File: src/rtl/arb_fifo_bridge.sv
// First-word-fall-through FIFO between an arbiter write port and a downstream consumer,
// with accepted-word and dropped-word counters.
module arb_fifo_bridge #(
  parameter int unsigned DEPTH           = 16,
  parameter int unsigned NEAR_FULL_LEVEL = 12
) (
  input  logic                     BUS_CLK,
  input  logic                     BUS_RST_N,
  input  logic                     CLEAR,
  input  logic                     ARB_WRITE,
  input  logic [31:0]              ARB_DATA,
  output logic                     ARB_READY,
  output logic                     FIFO_FULL,
  output logic                     FIFO_NEAR_FULL,
  output logic                     OUT_VALID,
  output logic [31:0]              OUT_DATA,
  input  logic                     OUT_READY,
  output logic [$clog2(DEPTH):0]   FILL_LEVEL,
  output logic [31:0]              WORD_COUNT,
  output logic [7:0]               LOST_COUNT
);

  localparam int unsigned AddrW = $clog2(DEPTH);
  localparam int unsigned PtrW  = AddrW + 1;

  localparam logic [AddrW:0] FullLvl = {1'b1, {AddrW{1'b0}}};
  localparam logic [AddrW:0] NearLvl = NEAR_FULL_LEVEL[AddrW:0];

  logic [31:0]     mem [DEPTH];
  logic [PtrW-1:0] wr_ptr_q, wr_ptr_d;
  logic [PtrW-1:0] rd_ptr_q, rd_ptr_d;
  logic [31:0]     word_count_q, word_count_d;
  logic [7:0]      lost_count_q, lost_count_d;

  logic [PtrW-1:0] fill;
  logic            full;
  logic            empty;
  logic            wr_en;
  logic            drop;
  logic            pop;

  // Status is derived from registered pointers only, so ARB_READY has no path from OUT_READY.
  always_comb begin
    fill  = wr_ptr_q - rd_ptr_q;
    full  = (fill == FullLvl);
    empty = (wr_ptr_q == rd_ptr_q);
    wr_en = ARB_WRITE & ~full & ~CLEAR;
    drop  = ARB_WRITE & full & ~CLEAR;
    pop   = OUT_READY & ~empty & ~CLEAR;
  end

  always_comb begin
    wr_ptr_d     = wr_ptr_q;
    rd_ptr_d     = rd_ptr_q;
    word_count_d = word_count_q;
    lost_count_d = lost_count_q;
    if (CLEAR) begin
      wr_ptr_d     = '0;
      rd_ptr_d     = '0;
      word_count_d = '0;
      lost_count_d = '0;
    end else begin
      if (wr_en) begin
        wr_ptr_d     = wr_ptr_q + 1'b1;
        word_count_d = word_count_q + 32'd1;
      end
      if (pop) begin
        rd_ptr_d = rd_ptr_q + 1'b1;
      end
      if (drop && (lost_count_q != 8'hFF)) begin
        lost_count_d = lost_count_q + 8'd1;
      end
    end
  end

  always_ff @(posedge BUS_CLK or negedge BUS_RST_N) begin
    if (!BUS_RST_N) begin
      wr_ptr_q     <= '0;
      rd_ptr_q     <= '0;
      word_count_q <= '0;
      lost_count_q <= '0;
    end else begin
      wr_ptr_q     <= wr_ptr_d;
      rd_ptr_q     <= rd_ptr_d;
      word_count_q <= word_count_d;
      lost_count_q <= lost_count_d;
    end
  end

  // Storage is intentionally not reset; stale words are unreachable once pointers clear.
  always_ff @(posedge BUS_CLK) begin
    if (wr_en) begin
      mem[wr_ptr_q[AddrW-1:0]] <= ARB_DATA;
    end
  end

  always_comb begin
    ARB_READY      = ~full;
    FIFO_FULL      = full;
    FIFO_NEAR_FULL = (fill >= NearLvl);
    OUT_VALID      = ~empty;
    OUT_DATA       = mem[rd_ptr_q[AddrW-1:0]];
    FILL_LEVEL     = fill;
    WORD_COUNT     = word_count_q;
    LOST_COUNT     = lost_count_q;
  end

endmodule

File: config.mk
export PLATFORM = asap7
export DESIGN_NAME = arb_fifo_bridge
export DESIGN_NICKNAME = d
export VERILOG_FILES = /design/src/rtl/arb_fifo_bridge.sv
export SDC_FILE = /design/constraint.sdc
export NUM_CORES = 1
export LEC_CHECK = 0
export BUFFER_PORTS_ARGS = -buffer_cell BUFx2_ASAP7_75t_R
export CORE_AREA = 1 1 28.7 28.9
export CORNER = TC
export CTS_BUF_LIST = BUFx4_ASAP7_75t_R BUFx8_ASAP7_75t_R
export DETAILED_ROUTE_END_ITERATION = 7
export DIE_AREA = 0 0 29.7 29.9
export PLACE_DENSITY_LB_ADDON = 0.3
export SLEW_MARGIN = 20
export SYNTH_ARGS = -nofsm -noshare
export SYNTH_HDL_FRONTEND = slang
export SYNTH_SLANG_ARGS = --single-unit
File: constraint.sdc
# times in ps, capacitances in fF
create_clock -name BUS_CLK -period 627 [get_ports BUS_CLK]
set_clock_uncertainty 15 [all_clocks]
set_input_delay 31.35 -clock BUS_CLK [delete_from_list [all_inputs] [get_ports BUS_CLK]]
set_output_delay 31.35 -clock BUS_CLK [all_outputs]
set_load 10 [all_outputs]
== Word level (Yosys, flattened, before mapping) ==
Memory sizes are Yosys's and may differ from the RTL's.
Cells that the tools add are included.

* Latch bits: 0
* RAM bits: 512
* Memories: 1
* Output and inout bits: 81
* Logic and storage cells: 37
* Bits of input ports: 37
* ROM bits: 0
* Flip-flop bits (word level): 50

{| class="wikitable"
|+ Memory list
! name !! words !! bits a word !! read ports !! clocked after Yosys merged registers in !! wr ports !! line !! source
|-
| mem || 16 || 32 || 1 || 0 || 1 || 29 || <nowiki>logic [31:0] mem [DEPTH];</nowiki>
|}

* Bitwise operators: 9
* Reduce and logical (&&, ||, !) cells: 4
* Equal/unequal tests: 3
* Mux-type cells: 10
* Div/mod/pow operators: 0
* Shift operators: 0
* $mul: 0
* $lt $le $gt $ge: 1
* Add/subtract/negate cells: 5

{| class="wikitable"
|+ Operator list
! cell !! number
|-
| $mux W32 || 2
|-
| $add A32 B1 Y32 const B || 1
|-
| $mux W5 || 4
|-
| $mux W8 || 2
|-
| $add A5 B1 Y5 const B || 2
|-
| $add A8 B1 Y8 const B || 1
|-
| $ne A8 B8 Y1 const B || 1
|-
| $and A1 B1 Y1 || 6
|-
| $reduce_bool A2 Y1 || 3
|-
| $eq A5 B5 Y1 || 1
|-
| $eq A5 B5 Y1 const B || 1
|-
| $ge A5 B4 Y1 const B || 1
|-
| $sub A5 B5 Y5 || 1
|-
| $not A1 Y1 || 3
|-
| $mux W1 || 2
|-
| $logic_and A1 B1 Y1 || 1
|}

== Logic depth before layout (Yosys ltp) ==
Gate-level depths: netlist of the first run.

* Depth in word-level cells: 7
* Depth in mapped cells: 14
* Depth with buffers taken out: 9

== Worst setup path after synthesis of the first run ==
No wires, ideal clock.

* Path type: reg2reg
* Start point: reg rd_ptr_q[0]
* End point: reg word_count_q[6], in the netlist WORD_COUNT[6]
* Slack: 122.5 ps
* Cell stages (with the launch flop): 15
* Buffers on the path: 6
* Clock period less this slack: 504.5 ps
* Library setup time: 20.9 ps
* Data arrival time: 468.6 ps
* Cells stage by stage: DFFASRHQNx1 BUFx2 BUFx2 INVx1 BUFx2 AND2x2 FAx1 MAJx2 AO21x1 AO21x1 BUFx3 BUFx2 BUFx3 AO31x2 AND3x1

* Longest elaborated chain between the ends: 6

{| class="wikitable"
|+ RTL lines
! item !! line !! source
|-
| start, declared || 31 || <nowiki>logic [PtrW-1:0] rd_ptr_q, rd_ptr_d;</nowiki>
|-
| start signal, assigned || 84 || <nowiki>rd_ptr_q <= rd_ptr_d;</nowiki>
|-
| $sub A5 B5 Y5 || 44 || <nowiki>fill = wr_ptr_q - rd_ptr_q;</nowiki>
|-
| $eq A5 B5 Y1 || 45 || <nowiki>full = (fill == FullLvl);</nowiki>
|-
| $not A1 Y1 || n/a ||
|-
| named net ARB_READY || 12 || <nowiki>output logic ARB_READY,</nowiki>
|-
| $and A1 B1 Y1 (2 in a row) || 47 || <nowiki>wr_en = ARB_WRITE & ~full & ~CLEAR;</nowiki>
|-
| $reduce_bool A2 Y1 (no line) || n/a ||
|-
| end signal, assigned || 85 || <nowiki>word_count_q <= word_count_d;</nowiki>
|-
| end, declared || 32 || <nowiki>logic [31:0] word_count_q, word_count_d;</nowiki>
|}

The timed path passes the listed nets, and every way through them passes these cells.
A chain may end at the register's enable or synchronous reset.

== Worst setup path in the final report of the first run ==
* Start point: reg rd_ptr_q[0]
* End point: mem mem[2][12]

* Longest elaborated chain between the ends: 7

{| class="wikitable"
|+ RTL lines
! item !! line !! source
|-
| $sub A5 B5 Y5 || 44 ||
|-
| $eq A5 B5 Y1 || 45 ||
|-
| $not A1 Y1 || 47 ||
|-
| $and A1 B1 Y1 (2 in a row) || 47 ||
|-
| $mux W1 || 92 || <nowiki>if (wr_en) begin</nowiki>
|-
| $mux W1 (not written as such) || 93 || <nowiki>mem[wr_ptr_q[AddrW-1:0]] <= ARB_DATA;</nowiki>
|-
| end, declared || 29 ||
|}

No other way between the ends.

==> run summary, run 1 <==
Status: finished, violations left
Failing checks: slew limit, setup timing
Min-Delay Path Class: primary input to register
Register area share after synthesis: 40.3%
Post_cts resized: 0
Synth Register Bits: 562
WP data required: 687 ps
Clock Latency Late Sink: 91 ps
Reg area: 168 µm²
Power Dens Cells: 7950 nW/µm²
Total Power: 3.52 mW
Clk pin slew, worst setup/hold paths: 17 ps
Commonest non-fill, non-tap cells in the layout: 582 x INVx1, 582 x AO21x1, 512 x DFFHQNx1
Vias/cell: 8.54
Die Wd: 29.7 µm
Total of max-cap violations: 0
Num rows: 103
Post-layout min period: 689 ps
Worst slew margin: -70.5%
DP Wirelength: 5.82 mm
Share of cells above drive strength 1: 21.3%
Routed WL: 11.0 mm
Async set or reset register ratio after synthesis: 8.90%
Critical Path Start Type: register
Layout Cells excl Fill: 3873
Root cell of the clock tree: BUFx8
Die ar.: 888 µm²
Clock tree sinks: 562
Syn. warnings: 1
Post-synth top area share: 35.8%
Largest area contributor in the netlist: DFFHQNx1
Area occupied by multi-input gates: 196 µm²
Gpl congestion: 0.564
Die Span Y: 29.9 µm
Clock Path Buffers: 3
Fin. max-slew vios: 142
WL M3: 5.34 mm
I/O Buffers: 117
CTS H-tree depth: 3
First-pass GRT wire length: 16.3 mm
Post-synthesis cell count: 3538
Nets@finish: 3606
N_diodes: 0
Mean post-synth cell area: 0.118 µm²
VDD IR-drop max: 0.00593 V
FMAX: 1.45 GHz
LEAKAGE: 420 nW
Largest cells by area after synthesis: DFFHQNx1 36%, AO21x1 12%, AND4x1 12%
Setup violators final: 121
Crit share post-route: 110%
Slew @ Worst Pin: 545 ps
Area grow syn2layout: 6.11%
WP buf/inv: 4
Synth cell types: 37
Initial core utilization: 54.3%
Post-Place Cells: 3657
Total I/O pin count: 118
Largest net degree at the start of global routing: 321
DRT iter0 DRCs: 1001
Final Hold Fails: 0
Leading register cell type out of synthesis: DFFHQNx1
Sum of routed wire segments on M2: 3.88 mm
Crit path arrival time: 749 ps
Worst path top cell family by delay: buffers and inverters
Setup WS post-layout: -61.6 ps
Critical setup path kind: register to register
DRC Markers: 0
Crit path cell chain: INVx1, AND2x2, FAx1, MAJx2, AO21x1, AO21x2, BUFx3, BUFx24, BUFx24, AND4x1, AO21x1
Detailed Routing Iterations Pass 1: 7
RSZ-0062 raised after global routing: no
TritonCTS Buffers: 69
Fillers: 4055
Remaining antenna violation count: 0
CTS tree: done
Core Box Area: 769 µm²
Number of global-route vias before repair: 28247
Critical path peak fanout: 267
Total gr overflow: 0
WL M4: 1.59 mm
Critical-path top delay cell: AND4x1
Via count: 33073
GRT Overall Usage: 14.4%
CP max stage delay: 83 ps
Routed WL per cell: 2.85 µm
Crit. End Element: register
Setup TNS: -5486 ps
Synthesized cell area: 417 µm²
==> synth_stat cells, drive strengths merged, types with 2 or more instances <==
| master | number |
|---|---|
| XNOR2 | 9 |
| AOI21 | 2 |
| OAI21 | 12 |
| AOI211 | 6 |
| AND3 | 68 |
| OA211 | 235 |
| OR4 | 48 |
| INV | 587 |
| AO21 | 583 |
| OA31 | 2 |
| DFFHQN | 512 |
| BUF | 376 |
| OA21 | 74 |
| NAND2 | 243 |
| FA | 2 |
| OR5 | 9 |
| AND4 | 489 |
| AO32 | 2 |
| DFFASRHQN | 50 |
| AND5 | 10 |
| OR3 | 131 |
| XOR2 | 2 |
| AND2 | 19 |
| NOR2 | 40 |
| AOI221 | 3 |
| NOR3 | 3 |
| OR2 | 16 |
==> layer usage <==
layer	part of all wire (%)	track usage [%]
M2	35	34.4
M3	48	29.2
M4	14	4.28
M5	1.9	2.34
M6	0	0
M7	0	0
==> through the flow <==
stage,utilization (%),instance area [µm²],setup slack [ps],hold slack [ps]
after floorplan,-,420,123,-4.81
after global placement,54.0,416,102,49.4
after detailed placement,54.2,416,96.3,49.5
after CTS,57.3,441,20.2,0.0296
after global routing,57.6,443,9.44,1.79
final,57.6,443,-61.6,4.90
==> layout make-up <==
| class | instances | area share (%) |
|---|---|---|
| Inverter | 587 | 5.82 |
| Tap cell | 258 | 1.70 |
| Clock buffer | 109 | 3.85 |
| Sequential cell | 562 | 38.0 |
| Clock inverter | 10 | 0.155 |
| Timing Repair Buffer | 285 | 5.83 |
| Tie cell | 50 | 0.494 |
| Multi-Input combinational cell | 2012 | 44.2 |
==> cells by family after synthesis <==
logic type,after synthesis,synth area share (%)
buffers and inverters,963,12.8
AO/OA/AOI/OAI,922,21.7
adder cells (fa/ha/maj),3,0.129
other,1,0.0105
XOR/XNOR,11,0.423
AND/OR/NAND/NOR,1076,24.6
flip-flops,562,40.3
==> state kept, by name, summed over array words and instances, names as in the netlist <==
register and flops:
mem 512, wr_ptr_q 5, rd_ptr_q 5, LOST_COUNT 8, WORD_COUNT 32
==> worst paths after layout <==
| path | endpoint | cells past startpoint | slack (ps) | startpoint |
|---|---|---|---|---|
| min in group asynchronous | WORD_COUNT[14]$_DFFE_PN0P_ | 4 | 16 | BUS_RST_N |
| max reg2reg | mem[2][12]$_DFFE_PP_ | 11 | -62 | rd_ptr_q[0]$_DFFE_PN0P_ |
| min | mem[5][8]$_DFFE_PP_ | 5 | 5 | ARB_DATA[8] |
| min reg2reg | mem[13][21]$_DFFE_PP_ | 2 | 50 | mem[13][21]$_DFFE_PP_ |
| max | mem[2][12]$_DFFE_PP_ | 11 | -62 | rd_ptr_q[0]$_DFFE_PN0P_ |
| max in group asynchronous | LOST_COUNT[3]$_DFFE_PN0P_ | 4 | 529 | BUS_RST_N |
==> power breakdown <==
group / internal [mW] / total (mW) / switching, mW / leakage, nW
clock: 0.519 / 0.910 / 0.391 / 23.4
sequential: 1.27 / 1.35 / 0.0730 / 120
combinational: 0.504 / 1.26 / 0.761 / 276
==> repair_timing <==
| action | 4_1_cts | 5_1_grt |
|---|---|---|
| hold buffers | 88 | 1 |
| setup buffers | 0 | 3 |
| endpoints found under the hold margin | 593 | 1 |
| setup endpoints to repair | 0 | 103 |
==> worst min-delay path, delay by kind of cell <==
family                 cells  cell delay [ps]
buffers and inverters      3               56
and+or+nand+nor            1               17
AOI/OAI and AO/OA          1               18
Note: power is estimated with default switching activity, not from simulation.
==> inputs of run 2 (changes only) <==
MAX_ROUTING_LAYER = M5   (was not set)
SKIP_LAST_GASP = 1   (was not set)
==> run summary, run 2 (synthesized netlist as in run 1, its figures left out) <==
Die Span Y: 29.9 µm
LEAKAGE: 419 nW
GR peak layer: M2
Total I/O pin count: 118
Share of cells above drive strength 1: 21.4%
Core Box Area: 769 µm²
Vias/cell: 8.55
Via count: 33138
FMAX: 1.65 GHz
Slew @ Worst Pin: 315 ps
Post-CTS setup buffer count: 0
Detailed Routing Iterations Pass 1: 5
Crit path arrival time: 560 ps
Fin. max-slew vios: 0
Post_cts resized: 0
Hold Path Depth: 5
Post-Place Cells: 3656
RSZ-0062 raised after global routing: no
Status: complete, no violations
Layout Cells excl Fill: 3877
Num rows: 103
WP data required: 581 ps
Gpl congestion: 0.613
Setup violators final: 0
First-pass GRT wire length: 16.4 mm
Die Wd: 29.7 µm
Crit share post-route: 96.7%
I/O Buffers: 117
N_diodes: 0
CTS tree: done
Clock Path Buffers: 3
Root cell of the clock tree: BUFx8
Crit. End Element: output port
Hold_sp: ARB_DATA[1]
Max FFs per register: 512
M3 global-route usage: 29.5%
DRC Markers: 0
Clock Latency Late Sink: 90 ps
VDD IR-drop max: 0.00544 V
Min-Delay Path Class: primary input to register
Area grow syn2layout: 6.09%
M2 usage: 35.3%
Final Hold Fails: 0
Initial core utilization: 54.3%
Crit Reg-Reg Startpoint: rd_ptr_q[0]$_DFFE_PN0P_
Setup TNS: 0 ps
Remaining antenna violation count: 0
Total of max-cap violations: 0
Worst slew margin: 1.44%
Number of global-route vias before repair: 28198
Critical-path top delay cell: BUFx3
Routed WL per cell: 2.87 µm
R2r worst-path depth: 11
Die ar.: 888 µm²
Nets@finish: 3614
R2R Setup Slk: 26 ps
Critical Path Start Type: register
Post-layout min period: 606 ps
DP Wirelength: 5.85 mm
Critical setup path kind: register to output port
CP max stage delay: 62 ps
Clock tree sinks: 562
Largest net degree at the start of global routing: 323
Routed WL: 11.1 mm
Commonest non-fill, non-tap cells in the layout: 582 x INVx1, 582 x AO21x1, 512 x DFFHQNx1
Power Dens Cells: 7930 nW/µm²
Clk pin slew, worst setup/hold paths: 15 ps
Critical path peak fanout: 65
GRT Overall Usage: 18.9%
Crit path cell chain: BUFx3, BUFx6f, BUFx24, NAND2x1, OA211x2, OR3x1, AND3x1, AO21x1, BUFx2
TritonCTS Buffers: 69
Fillers: 4040
Total gr overflow: 0
Worst hold path endpoint: mem[9][1]$_DFFE_PP_
DRT iter0 DRCs: 976
Reg2reg end: mem[7][18]$_DFFE_PP_
Grt M4 use: 3.91%
CTS H-tree depth: 3
==> run 2: changes by cell type in the layout (fill, tap and decap cells not counted), sizes merged <==
cell and delta:
BUF +2, INV +2
==> run 2: what timing repair did <==
| item | 4_1_cts | 5_1_grt |
|---|---|---|
| endpoints found under the hold margin | 588 | 0 |
| hold buffers | 99 | 0 |
| setup endpoints to repair | 0 | 85 |
==> run 2: how the worst max path moves through the flow <==
stage	from	endpoint	depth (start not counted)
3_3_place_gp	rd_ptr_q[0]$_DFFE_PN0P_	mem[0][9]$_DFFE_PP_	10
6_report	rd_ptr_q[0]$_DFFE_PN0P_	OUT_DATA[5]	9
3_5_place_dp	rd_ptr_q[0]$_DFFE_PN0P_	mem[0][10]$_DFFE_PP_	10
5_1_grt	rd_ptr_q[2]$_DFFE_PN0P_	OUT_DATA[1]	7
2_1_floorplan	rd_ptr_q[0]$_DFFE_PN0P_	WORD_COUNT[6]$_DFFE_PN0P_	14
4_1_cts	rd_ptr_q[2]$_DFFE_PN0P_	OUT_DATA[0]	7
==> run 2: metal layers <==
metal	share of wire, %	wire length [µm]
M2	35	3930
M3	49	5410
M4	14	1600
M5	1.7	189
M6	0	0
M7	0	0
==> run 2: through the flow <==
step	util [%]	total power, mW	hold slack (ps)	area, µm²	setup WS (ps)
6_report	57.6	3.51	6.18	443	20.8
3_3_place_gp	54.1	2.58	49.5	416	128
3_5_place_dp	54.1	2.59	49.5	416	122
2_1_floorplan	-	2.44	-4.81	420	123
4_1_cts	57.2	3.47	0.00800	440	35.0
5_1_grt	57.6	3.59	0.347	443	8.44
==> run 2: power by group <==
group	internal (mW)	switching, mW	total, mW
combinational	0.502	0.763	1.26
clock	0.506	0.393	0.899
sequential	1.27	0.0731	1.35
total	2.28	1.23	3.51
==> run 2: layout make-up <==
class                           count  area (µm²)  share of cell area (%)
Inverter                          587        25.8                    5.82
Timing Repair Buffer              293        26.2                    5.91
Sequential cell                   562         168                    38.0
Multi-Input combinational cell   2012         196                    44.2
Clock inverter                     12       0.816                   0.184
Tie cell                           50        2.19                   0.494
Clock buffer                      103        16.5                    3.72
Tap cell                          258        7.52                    1.70
==> run 2: worst max-delay path: cells and delay by family, from the launching register on <==
family | cells | cell delay [ps]
compound gates | 2 | 69
flops | 1 | 59
simple gates | 3 | 64
buf+inv | 4 | 208
